===== src/rtl/uart_hex_pkg.sv =====
// Shared types and the character classifier for the UART hex parser.
package uart_hex_pkg;

    localparam int unsigned BYTE_W   = 8;
    localparam int unsigned NIBBLE_W = 4;
    localparam int unsigned WORD_W   = 16;

    localparam logic [BYTE_W-1:0] ASC_CR = 8'h0D;
    localparam logic [BYTE_W-1:0] ASC_LF = 8'h0A;
    localparam logic [BYTE_W-1:0] ASC_SP = 8'h20;

    typedef enum logic {
        S_IDLE = 1'b0,
        S_WAIT = 1'b1
    } ack_state_t;

    typedef enum logic [1:0] {
        CC_DIGIT = 2'd0,
        CC_SEP   = 2'd1,
        CC_BAD   = 2'd2
    } char_class_t;

    // HI: next digit is the high nibble; LO: a high nibble is pending.
    typedef enum logic {
        PH_HI = 1'b0,
        PH_LO = 1'b1
    } digit_phase_t;

    typedef struct packed {
        char_class_t           cls;
        logic [NIBBLE_W-1:0]   nib;
    } char_decode_t;

    // Classify one ASCII character and return its nibble value when it is a hex digit.
    function automatic char_decode_t classify_char(input logic [BYTE_W-1:0] c,
                                                   input logic              accept_lower);
        char_decode_t r;
        r.cls = CC_BAD;
        r.nib = '0;
        if (c >= 8'h30 && c <= 8'h39) begin
            r.cls = CC_DIGIT;
            r.nib = c[3:0];
        end else if (c >= 8'h41 && c <= 8'h46) begin
            r.cls = CC_DIGIT;
            r.nib = c[3:0] + 4'd9;
        end else if (accept_lower && c >= 8'h61 && c <= 8'h66) begin
            r.cls = CC_DIGIT;
            r.nib = c[3:0] + 4'd9;
        end else if (c == ASC_CR || c == ASC_LF || c == ASC_SP) begin
            r.cls = CC_SEP;
        end
        return r;
    endfunction

endpackage


===== src/rtl/uart_hex_parser_decode.sv =====
// Combinational ASCII hex character classifier, reusable by the board top.
module hex_char_decode
    import uart_hex_pkg::*;
#(
    parameter logic ACCEPT_LOWER = 1'b1
) (
    input  logic [7:0] char_i,
    output logic [1:0] cls_o,
    output logic [3:0] nibble_o
);

    char_decode_t dec_c;

    // Pure lookup of the character class and nibble value.
    always_comb begin
        dec_c = classify_char(char_i, ACCEPT_LOWER);
    end

    assign cls_o    = dec_c.cls;
    assign nibble_o = dec_c.nib;

endmodule


===== src/rtl/uart_hex_parser.sv =====
// UART receive-side hex pair decoder: handshakes characters, assembles bytes,
// keeps the last two bytes for the display and raises sticky error flags.
module uart_hex_parser
    import uart_hex_pkg::*;
#(
    parameter int unsigned ACK_TIMEOUT  = 64,
    parameter logic        ACCEPT_LOWER = 1'b1
) (
    input  logic        clk,
    input  logic        rst,
    input  logic [7:0]  rx_data,
    input  logic        rx_ready,
    output logic        rx_ready_clr,
    output logic [7:0]  byte_data,
    output logic        byte_valid,
    output logic [15:0] disp_word,
    input  logic        err_clr,
    output logic        err_bad_char,
    output logic        err_odd,
    output logic        err_ack_timeout
);

    localparam int unsigned CNT_W = (ACK_TIMEOUT > 2) ? $clog2(ACK_TIMEOUT) : 1;
    localparam logic [CNT_W-1:0] CNT_MAX = CNT_W'(ACK_TIMEOUT - 1);

    ack_state_t           state_q;
    digit_phase_t         phase_q;
    logic [CNT_W-1:0]     cnt_q;
    logic [NIBBLE_W-1:0]  hi_q;
    logic                 stall_q;
    logic                 rx_ready_clr_q;
    logic [BYTE_W-1:0]    byte_data_q;
    logic                 byte_valid_q;
    logic [WORD_W-1:0]    disp_word_q;
    logic                 err_bad_char_q;
    logic                 err_odd_q;
    logic                 err_ack_timeout_q;

    logic                 err_bad_char_d;
    logic                 err_odd_d;
    logic                 err_ack_timeout_d;

    logic [1:0]           cls_c;
    logic [NIBBLE_W-1:0]  nib_c;
    logic [BYTE_W-1:0]    byte_c;
    logic                 accept_c;
    logic                 is_digit_c;
    logic                 is_sep_c;
    logic                 bad_set_c;
    logic                 odd_set_c;
    logic                 to_set_c;

    hex_char_decode #(
        .ACCEPT_LOWER (ACCEPT_LOWER)
    ) u_decode (
        .char_i   (rx_data),
        .cls_o    (cls_c),
        .nibble_o (nib_c)
    );

    // Accept and error-event qualification for the current cycle.
    always_comb begin
        accept_c   = (state_q == S_IDLE) && rx_ready && !stall_q;
        is_digit_c = (cls_c == CC_DIGIT);
        is_sep_c   = (cls_c == CC_SEP);
        byte_c     = {hi_q, nib_c};
        bad_set_c  = accept_c && !is_digit_c && !is_sep_c;
        odd_set_c  = accept_c && is_sep_c && (phase_q == PH_LO);
        to_set_c   = (state_q == S_WAIT) && rx_ready && (cnt_q == CNT_MAX);
    end

    // Sticky flags: clear request first, a coincident new event wins.
    always_comb begin
        err_bad_char_d    = (err_bad_char_q    && !err_clr) || bad_set_c;
        err_odd_d         = (err_odd_q         && !err_clr) || odd_set_c;
        err_ack_timeout_d = (err_ack_timeout_q && !err_clr) || to_set_c;
    end

    // Acknowledge FSM, digit phase, timeout counter and registered outputs.
    always_ff @(posedge clk) begin
        if (rst) begin
            state_q           <= S_IDLE;
            phase_q           <= PH_HI;
            cnt_q             <= '0;
            hi_q              <= '0;
            stall_q           <= 1'b0;
            rx_ready_clr_q    <= 1'b0;
            byte_data_q       <= '0;
            byte_valid_q      <= 1'b0;
            disp_word_q       <= '0;
            err_bad_char_q    <= 1'b0;
            err_odd_q         <= 1'b0;
            err_ack_timeout_q <= 1'b0;
        end else begin
            rx_ready_clr_q    <= 1'b0;
            byte_valid_q      <= 1'b0;
            err_bad_char_q    <= err_bad_char_d;
            err_odd_q         <= err_odd_d;
            err_ack_timeout_q <= err_ack_timeout_d;

            // A character abandoned by timeout is ignored until the line drops.
            if (!rx_ready) begin
                stall_q <= 1'b0;
            end

            case (state_q)
                S_IDLE: begin
                    if (accept_c) begin
                        rx_ready_clr_q <= 1'b1;
                        cnt_q          <= '0;
                        state_q        <= S_WAIT;
                        if (is_digit_c) begin
                            if (phase_q == PH_HI) begin
                                hi_q    <= nib_c;
                                phase_q <= PH_LO;
                            end else begin
                                byte_data_q  <= byte_c;
                                byte_valid_q <= 1'b1;
                                disp_word_q  <= {disp_word_q[7:0], byte_c};
                                phase_q      <= PH_HI;
                            end
                        end else begin
                            phase_q <= PH_HI;
                        end
                    end
                end
                S_WAIT: begin
                    if (!rx_ready) begin
                        cnt_q   <= '0;
                        state_q <= S_IDLE;
                    end else if (cnt_q == CNT_MAX) begin
                        cnt_q   <= '0;
                        stall_q <= 1'b1;
                        state_q <= S_IDLE;
                    end else begin
                        cnt_q <= cnt_q + CNT_W'(1);
                    end
                end
                default: begin
                    state_q <= S_IDLE;
                end
            endcase
        end
    end

    assign rx_ready_clr    = rx_ready_clr_q;
    assign byte_data       = byte_data_q;
    assign byte_valid      = byte_valid_q;
    assign disp_word       = disp_word_q;
    assign err_bad_char    = err_bad_char_q;
    assign err_odd         = err_odd_q;
    assign err_ack_timeout = err_ack_timeout_q;

endmodule


===== config.mk =====
export PLATFORM = asap7
export DESIGN_NAME = uart_hex_parser
export DESIGN_NICKNAME = d
export VERILOG_FILES = /design/src/rtl/uart_hex_pkg.sv /design/src/rtl/uart_hex_parser_decode.sv /design/src/rtl/uart_hex_parser.sv
export SDC_FILE = /design/constraint.sdc
export NUM_CORES = 1
export LEC_CHECK = 0
export BUFFER_PORTS_ARGS = -buffer_cell BUFx3_ASAP7_75t_R
export CAP_MARGIN = 15
export CORE_AREA = 1 1 9.2 9.4
export CORNER = BC
export CTS_CLUSTER_DIAMETER = 25
export CTS_CLUSTER_SIZE = 10
export DETAILED_ROUTE_END_ITERATION = 10
export DIE_AREA = 0 0 10.2 10.4
export GPL_ROUTABILITY_DRIVEN = 0
export PLACE_DENSITY = 0.56
export SLEW_MARGIN = 40
export SYNTH_ARGS = -nofsm -noshare
export SYNTH_HDL_FRONTEND = slang
export SYNTH_SLANG_ARGS = --single-unit
export TNS_END_PERCENT = 5

===== constraint.sdc =====
# times in ps, capacitances in fF
create_clock -name clk -period 250 [get_ports clk]
set_input_delay 12.5 -clock clk [delete_from_list [all_inputs] [get_ports clk]]
set_output_delay 12.5 -clock clk [all_outputs]
set_load 2 [all_outputs]

# After elaboration in Yosys (flattened, before gate mapping)
# Cells that the tools add are included.
totals:
  inputBits: 12
  word_cells: 79
  regBits: 42
op_classes:
  reduce_logical: 29
  n_lt_le_gt_ge: 6
  muxes: 20
  n_bitwise: 4
  n_addsub: 2
  eq_ne: 6
op_table:
  columns: ["cell", "count"]
  rows:
  - ["$mux W6", 5]
  - ["$eq A8 B4 Y1 const B", 2]
  - ["$ge A8 B7 Y1 const B", 2]
  - ["$le A8 B7 Y1 const B", 2]
  - ["$logic_and A1 B1 Y1", 14]
  - ["$pmux W6 S2", 1]
  - ["$mux W1", 10]
  - ["$eq A8 B6 Y1 const B", 1]
  - ["$ge A8 B6 Y1 const B", 1]
  - ["$le A8 B6 Y1 const B", 1]
  - ["$reduce_and A4 Y1", 2]
  - ["$add A6 B1 Y6 const B", 1]
  - ["$eq A6 B6 Y1 const B", 1]
  - ["$logic_or A1 B1 Y1", 5]
  - ["$add A4 B4 Y4 const B", 1]
  - ["$logic_not A1 Y1", 4]
  - ["$mux W2", 2]
  - ["$mux W4", 1]
  - ["$not A1 Y1", 4]
  - ["$reduce_or A4 Y1", 1]
  - ["$eq A2 B1 Y1 const B", 1]
  - ["$logic_not A2 Y1", 1]
  - ["$ne A2 B2 Y1 const B", 1]
  - ["$pmux W1 S2", 1]
  - ["other kinds (2)", 2]

# Depth between registers and ports, before layout
# Gate-level depths: netlist of run 1.
logic_depth:
  word_depth: 12
  depth_mapped: 6
  ltp_nobuf: 5

# By module
# A second synthesis of run 1 with hierarchy kept.
hier_totals:
  hier_cells: 207
  area_unflattened_um2: 25.223
by_module_without_submodules:
  columns: ["module", "n_inst", "area_each_um2", "cells_per_inst", "seq_area_each_um2"]
  rows:
  - ["uart_hex_parser", 1, 21.578, 169, 9.914]
  - ["hex_char_decode", 1, 3.645, 38, 0.000]

# Least setup slack after synthesis of run 1
# OpenSTA, ideal clock, no wires.
synth_timing:
  path_type: "register to register"
  startpoint: "register state_q"
  endpoint: "register disp_word_q[13] (netlist: disp_word[13])"
  arrival_ps: 173.1
  path_stages_with_launch: 7
  n_path_buf: 1
  path_slack_ps: 66.8
  required_time_ps: 239.9
  path_cell_list: "DFFHQNx1 > AND3x1 > AND3x1 > AO22x2 > BUFx6f > NAND2x1 > OA211x2"
synth_between:
  elab_chain_len: 4
synth_rtl:
  columns: ["item", "line", "text"]
  rows:
  - ["start, declared", "uart_hex_parser.sv:26", "ack_state_t state_q;"]
  - ["start signal, assigned", "uart_hex_parser.sv:82", "state_q <= S_IDLE;"]
  - ["start signal, assigned", "uart_hex_parser.sv:111", "state_q <= S_WAIT;"]
  - ["start signal, assigned", "uart_hex_parser.sv:130", "state_q <= S_IDLE;"]
  - ["$not A1 Y1 (no line) *", null, null]
  - ["$logic_and A1 B1 Y1 (2 in series)", "uart_hex_parser.sv:63", "accept_c = (state_q == S_IDLE) && rx_ready && !stall_q;"]
  - ["$reduce_and A4 Y1 (no line) *", null, null]
  - ["end signal, assigned", "uart_hex_parser.sv:119", "disp_word_q <= {disp_word_q[7:0], byte_c};"]
  - ["end, declared", "uart_hex_parser.sv:34", "logic [WORD_W-1:0] disp_word_q;"]
# Mark *: on every way between the ends. The rest lies on a longest branch, timed or not.
# A chain may end at the register's enable or synchronous reset.

# Worst setup path after layout of run 1
layout_timing:
  startpoint: "register state_q"
  endpoint: "register disp_word_q[8] (netlist: disp_word[8])"
# The elaborated chain is that of the path after synthesis.

==> metrics, run 1 <==
status=finished, final reports clean; clk slew on worst S/H paths=23 ps; Max H-tree Level=2; core area=66.0 um^2; Place WS=50.7 ps; number of global-route vias before repair=1616; via count=1643; Pwr Density=12300 mW/mm^2; WL M2=157 um; Initial Util=0.362; routed vias/inst=5.59; Die Footprint=106 um^2; Final Power=0.000355 W; final worst slack=53.2 ps; Mean Syn Cell Area=0.122 um^2; setup TNS=0 ps; CTS tree=built; Remaining Overflow, GRT=0; Util after Layout=0.439; crit path from=state_q; R2R setup slack=53 ps; insertion delay to the later sink of the worst-skew pair=37 ps; Layout area overhead=21.4%; skew final=3.34 ps; f_max=5.08 GHz; Critical Path Source Type=flip-flop; M3 Wirelength=183 um; CP Data Required Time=280 ps; Slew headroom=0.767; worst hold slack=2.93 ps; drt drc=0; r2r startpoint=state_q; DP Wirelength=304 um; fin nets=245; Die H=10.4 um; sequential-to-total area share from yosys stat=0.415; RSZ-0062 raised after global routing=no; CP Data Arrival Time=227 ps; pin count of the biggest net entering global routing=28; Critical Path Sink=disp_word[8]; r2r endpoint=disp_word[8]; Cell variety after synth=27; Clock Sink Count=34; Post CTS Setup Buffer Count=0; Horiz. Die Dim=10.2 um; syn nets=207; R2R depth=4; Fin. Hold Viols=0; final slew viol count=0; IR Drop Worst-Case VDD=0.00267 V; post-synthesis register bit count=34; fin crit share=0.787; Ports=41; crit path time final=197 ps; yosys warns=1; total length of routed wires=388 um; 1st-iter DRT viols=10; Clk Tree Root Cell=BUFx2; CTS resizes=0; global-route wire length before repair=664 um; DRT Pass-1 Iters=3; class of the worst hold path=primary input to flip-flop; row count=30; M4 WL=30 um; Synth Cell Area=23.9 um^2; TritonCTS Buffers=5; Final setup viols=0; I/O Buffers=40; # diodes=0; Worst setup EP type=flip-flop; Mapped Cells=195; WL/cell=1.32 um; LEAKAGE=19.8 nW; Worst Path Max Fanout=23; Tightest Pin Transition=74.6 ps; share of cells above drive strength 1=0.432; antenna viol nets, final=0; GRT Total Usage=0.0483; Max clock buf depth=2; max cap viols=0; CP Class=flip-flop to flip-flop
## worst min-delay path by stage
stage | endpoint | slack [ps] | depth (start not counted) | startpoint
5_1_grt | cnt_q[0] | 2 | 3 | rx_ready
2_1_floorplan | err_ack_timeout | 9 | 1 | rst
4_1_cts | byte_data[1] | 2 | 4 | rst
3_5_place_dp | stall_q | 26 | 2 | rst
3_3_place_gp | stall_q | 26 | 2 | rst
6_report | byte_data[1] | 3 | 4 | rst
## cells in the mapped netlist (all sizes together)
master	count	area share
INV	36	0.066
DFFHQN	34	0.42
OA211	18	0.088
NAND2	17	0.062
AND2	13	0.048
BUF	13	0.043
AO21	9	0.033
OR3	9	0.034
NOR2	8	0.029
OA21	8	0.034
AND3	7	0.026
AND4	3	0.013
AO32	3	0.015
AOI21	3	0.015
OAI21	3	0.015
OR2	3	0.011
XNOR2	2	0.013
AND5	1	0.0049
AO22	1	0.0061
AO31	1	0.0098
AOI22	1	0.0061
NAND3	1	0.0067
XOR2	1	0.0067
## cell type report
cell class / count / area (um^2)
Clock buffer: 7 / 0.510
Clock inverter: 1 / 0.0729
Fill cell: 376 / 37.1
Inverter: 36 / 1.57
Multi-Input combinational cell: 112 / 11.4
Sequential cell: 34 / 9.91
Tap cell: 60 / 1.75
Timing Repair Buffer: 44 / 3.81
## metal layers
| metal | up-vias | global-route usage | share of wire |
|---|---|---|---|
| M1 | 711 | - | - |
| M2 | 845 | 0.104 | 0.40 |
| M3 | 61 | 0.0937 | 0.47 |
| M4 | 26 | 0.0200 | 0.077 |
| M5 | 0 | 0.0196 | 0.044 |
| M6 | 0 | 0 | 0 |
| M7 | - | 0 | 0 |
## worst max-delay path, stage by stage (launching register included)
cell,delay (ps)
DFFHQNx1,55
AND3x1,31
AND3x1,24
AO22x2,42
OA211x2,30
## timing repair
action / in CTS / in global routing
endpoints found under the hold margin: 5 / 0
endpoints found under the setup margin: 0 / 0
hold buffers: 3 / 0
## kinds of logic after synthesis
family                    after synthesis  share of synthesized area
xor gates and xnor gates                3                     0.0201
buffers and inverters                  49                      0.109
DFF                                    34                      0.415
AOI/OAI and AO/OA                      47                      0.221
and+or+nand+nor                        62                      0.234
## power by group
part	internal (W)	switching (W)	leakage (nW)
Combinational	0.0000188	0.0000203	13.8
Sequential	0.000207	0.00000197	5.60
Clock	0.0000393	0.0000684	0.353
## state kept, by name, indices dropped and copies added (netlist names)
| name | flops |
|---|---|
| disp_word | 9 |
| hi_q | 4 |
| err_odd | 1 |
| cnt_q | 6 |
| byte_valid | 1 |
| state_q | 1 |
| byte_data | 7 |
| phase_q | 1 |
| err_ack_timeout | 1 |
| stall_q | 1 |
| rx_ready_clr | 1 |
| err_bad_char | 1 |
## layout by cell type (no fill, tap or decap), drive strengths merged, types with 7 or more instances in the layout
| cell type | count |
|---|---|
| BUF | 51 |
| INV | 37 |
| DFFHQN | 34 |
| OA211 | 18 |
| NAND2 | 17 |
| AND2 | 13 |
| AO21 | 9 |
| OR3 | 9 |
| OA21 | 8 |
| NOR2 | 8 |
| AND3 | 7 |
## stage by stage
step	area, um^2	std cells
finish	29.0	294
floorplan	23.9	195
global placement	28.2	283
detailed placement	28.2	283
global route	29.0	294
CTS	29.0	294
Power figures use the tool's default switching activity.
==> run 2, diff against run 1 <==
--- a/config.mk
+++ b/config.mk
@@ -14,7 +14,7 @@
 export DETAILED_ROUTE_END_ITERATION = 10
 export DIE_AREA = 0 0 10.2 10.4
 export GPL_ROUTABILITY_DRIVEN = 0
-export PLACE_DENSITY = 0.56
+export PLACE_DENSITY = 0.58
 export SLEW_MARGIN = 40
 export SYNTH_ARGS = -nofsm -noshare
 export SYNTH_HDL_FRONTEND = slang
==> constraint.sdc (replaced) <==
# times in ps, capacitances in fF
create_clock -name clk -period 160 [get_ports clk]
set_input_delay 8 -clock clk [delete_from_list [all_inputs] [get_ports clk]]
set_output_delay 8 -clock clk [all_outputs]
set_load 2 [all_outputs]
==> run 2 against run 1 <==
The run now ends with negative setup slack unresolved. Core utilization grew 3.6 points. Global-route usage grew 0.35 points. Fmax grew 19%. Non-clock buffer count grew 19. First-iteration DRC count grew to 4.5 times the previous value. Critical path type unchanged. Cell area grew 8.1%.
==> metrics, run 2 (synthesized netlist as in run 1, its figures left out) <==
Top Usage Layer GRT=M2; Fin. Hold Viols=0; Util after Layout=0.475; status=finished, violations left; Die H=10.4 um; Clk Tree Root Cell=BUFx2; clk slew on worst S/H paths=24 ps; drt drc=0; worst path cell trace=AND3x4, AND3x1, AO22x2, BUFx6f, NAND2x1, OA211x2; commonest non-fill, non-tap cells in the layout=BUFx3 (56), INVx1 (36), DFFHQNx1 (33); slowest CP cell=DFFHQNx2; TritonCTS Buffers=5; I/O Buffers=40; DP Wirelength=330 um; grt M2 use=0.120; Max H-tree Level=2; CP Data Required Time=191 ps; 1st-iter DRT viols=45; Layout fillers=367; Worst setup EP type=flip-flop; Remaining Overflow, GRT=0; CTS tree=built; insertion delay to the later sink of the worst-skew pair=39 ps; crit path time final=166 ps; Clock Sink Count=34; RSZ-0062 raised after global routing=yes; Ports=41; Pwr Density=20400 mW/mm^2; fin crit share=1.04; M3 Wirelength=185 um; Slew headroom=0.889; # diodes=0; CP Class=flip-flop to flip-flop; Worst Path Max Fanout=11; skew final=3.41 ps; Max clock buf depth=2; GR Util M4=0.0248; fin nets=264; number of global-route vias before repair=1615; core area=66.0 um^2; GRT Total Usage=0.0518; max cap viols=0; Die Footprint=106 um^2; final slew viol count=0; row count=30; Critical Path Source Type=flip-flop; WL/cell=1.36 um; WL M2=181 um; setup TNS=-54.1 ps; Final setup viols=13; area of the multi-input gates=11.6 um^2; M4 WL=34 um; pin count of the biggest net entering global routing=22; Layout area overhead=31.3%; final worst slack=-5.80 ps; via count=1745; CP Data Arrival Time=197 ps; Initial Util=0.362; DRT Pass-1 Iters=3; M3 Usage GRT=0.0853; total length of routed wires=427 um; worst stage delay on the critical path=48 ps; Horiz. Die Dim=10.2 um; LEAKAGE=22.9 nW; share of cells above drive strength 1=0.490; antenna viol nets, final=0; max reg flops=9; f_max=6.03 GHz; failing checks=negative setup slack; Sequential cell area=9.93 um^2; Tightest Pin Transition=35.4 ps; global-route wire length before repair=703 um; IR Drop Worst-Case VDD=0.00477 V; class of the worst hold path=primary input to flip-flop; most common cell after layout, fill and taps aside=BUFx3; routed vias/inst=5.58
==> run 2: cell types whose count changed in the layout (fill, tap and decap cells not counted) <==
cell,before,now
BUFx12,0,2
AND2x2,13,12
DFFHQNx2,0,1
AO21x1,9,7
DFFHQNx1,34,33
AND3x1,7,6
BUFx6f,0,3
BUFx2,10,9
AO21x2,0,2
AND2x4,0,1
BUFx3,41,56
AND3x4,0,1
==> run 2: layout make-up <==
cell class | count | share of cell area
Inverter | 36 | 0.0502
Tap cell | 60 | 0.0558
Multi-Input combinational cell | 112 | 0.369
Clock buffer | 7 | 0.0265
Sequential cell | 34 | 0.317
Clock inverter | 1 | 0.00233
Timing Repair Buffer | 63 | 0.180
==> run 2: path summary, 6_finish.rpt <==
| kind | startpoint | endpoint | slack [ps] | cells past startpoint |
|---|---|---|---|---|
| worst max-delay path | state_q | disp_word[14] | -6 | 6 |
| worst min-delay path | rst | err_bad_char | 1 | 4 |
| worst max register to register | state_q | disp_word[14] | -6 | 6 |
| worst min register to register | err_bad_char | err_bad_char | 45 | 2 |
==> run 2: metal layers <==
layer	share of wire	vias up
M7	0	-
M6	0	0
M5	0.059	0
M4	0.080	26
M3	0.43	72
M2	0.42	898
M1	-	749
==> run 2: timing repair <==
action                                  4_1_cts  5_1_grt
hold buffers                                  4        0
endpoints found under the setup margin       18       19
pin swaps                                     2        2
gates resized for setup                       2        1
hold endpoints to repair                      5        0
gates cloned                                  0        0
setup buffers                                 0        1
==> run 2: power breakdown <==
part            total, W  leakage (nW)  switching [W]  internal [W]
sequential      0.000325          5.64     0.00000197      0.000323
clock           0.000243         0.723       0.000114      0.000130
combinational  0.0000716          16.6      0.0000354     0.0000362
==> run 2: critical path: cells and delay by family (launching register included) <==
family                 cells  cell delay [ps]
DFF                        1               48
AOI/OAI and AO/OA          2               45
buffers and inverters      1               18
and+or+nand+nor            3               47
==> run 2: through the flow <==
| stage | instances | area (um^2) | worst slack, ps | total power, W | hold slack [ps] |
|---|---|---|---|---|---|
| after global routing | 313 | 31.3 | -10.6 | 0.000658 | 0.439 |
| after global placement | 300 | 30.0 | -9.93 | 0.000407 | 22.5 |
| after floorplan | 195 | 24.0 | -17.6 | 0.000380 | 4.32 |
| final | 313 | 31.3 | -5.80 | 0.000640 | 1.37 |
| after detailed placement | 300 | 30.0 | -12.2 | 0.000407 | 21.9 |
| after CTS | 312 | 31.2 | -6.44 | 0.000643 | 0.465 |
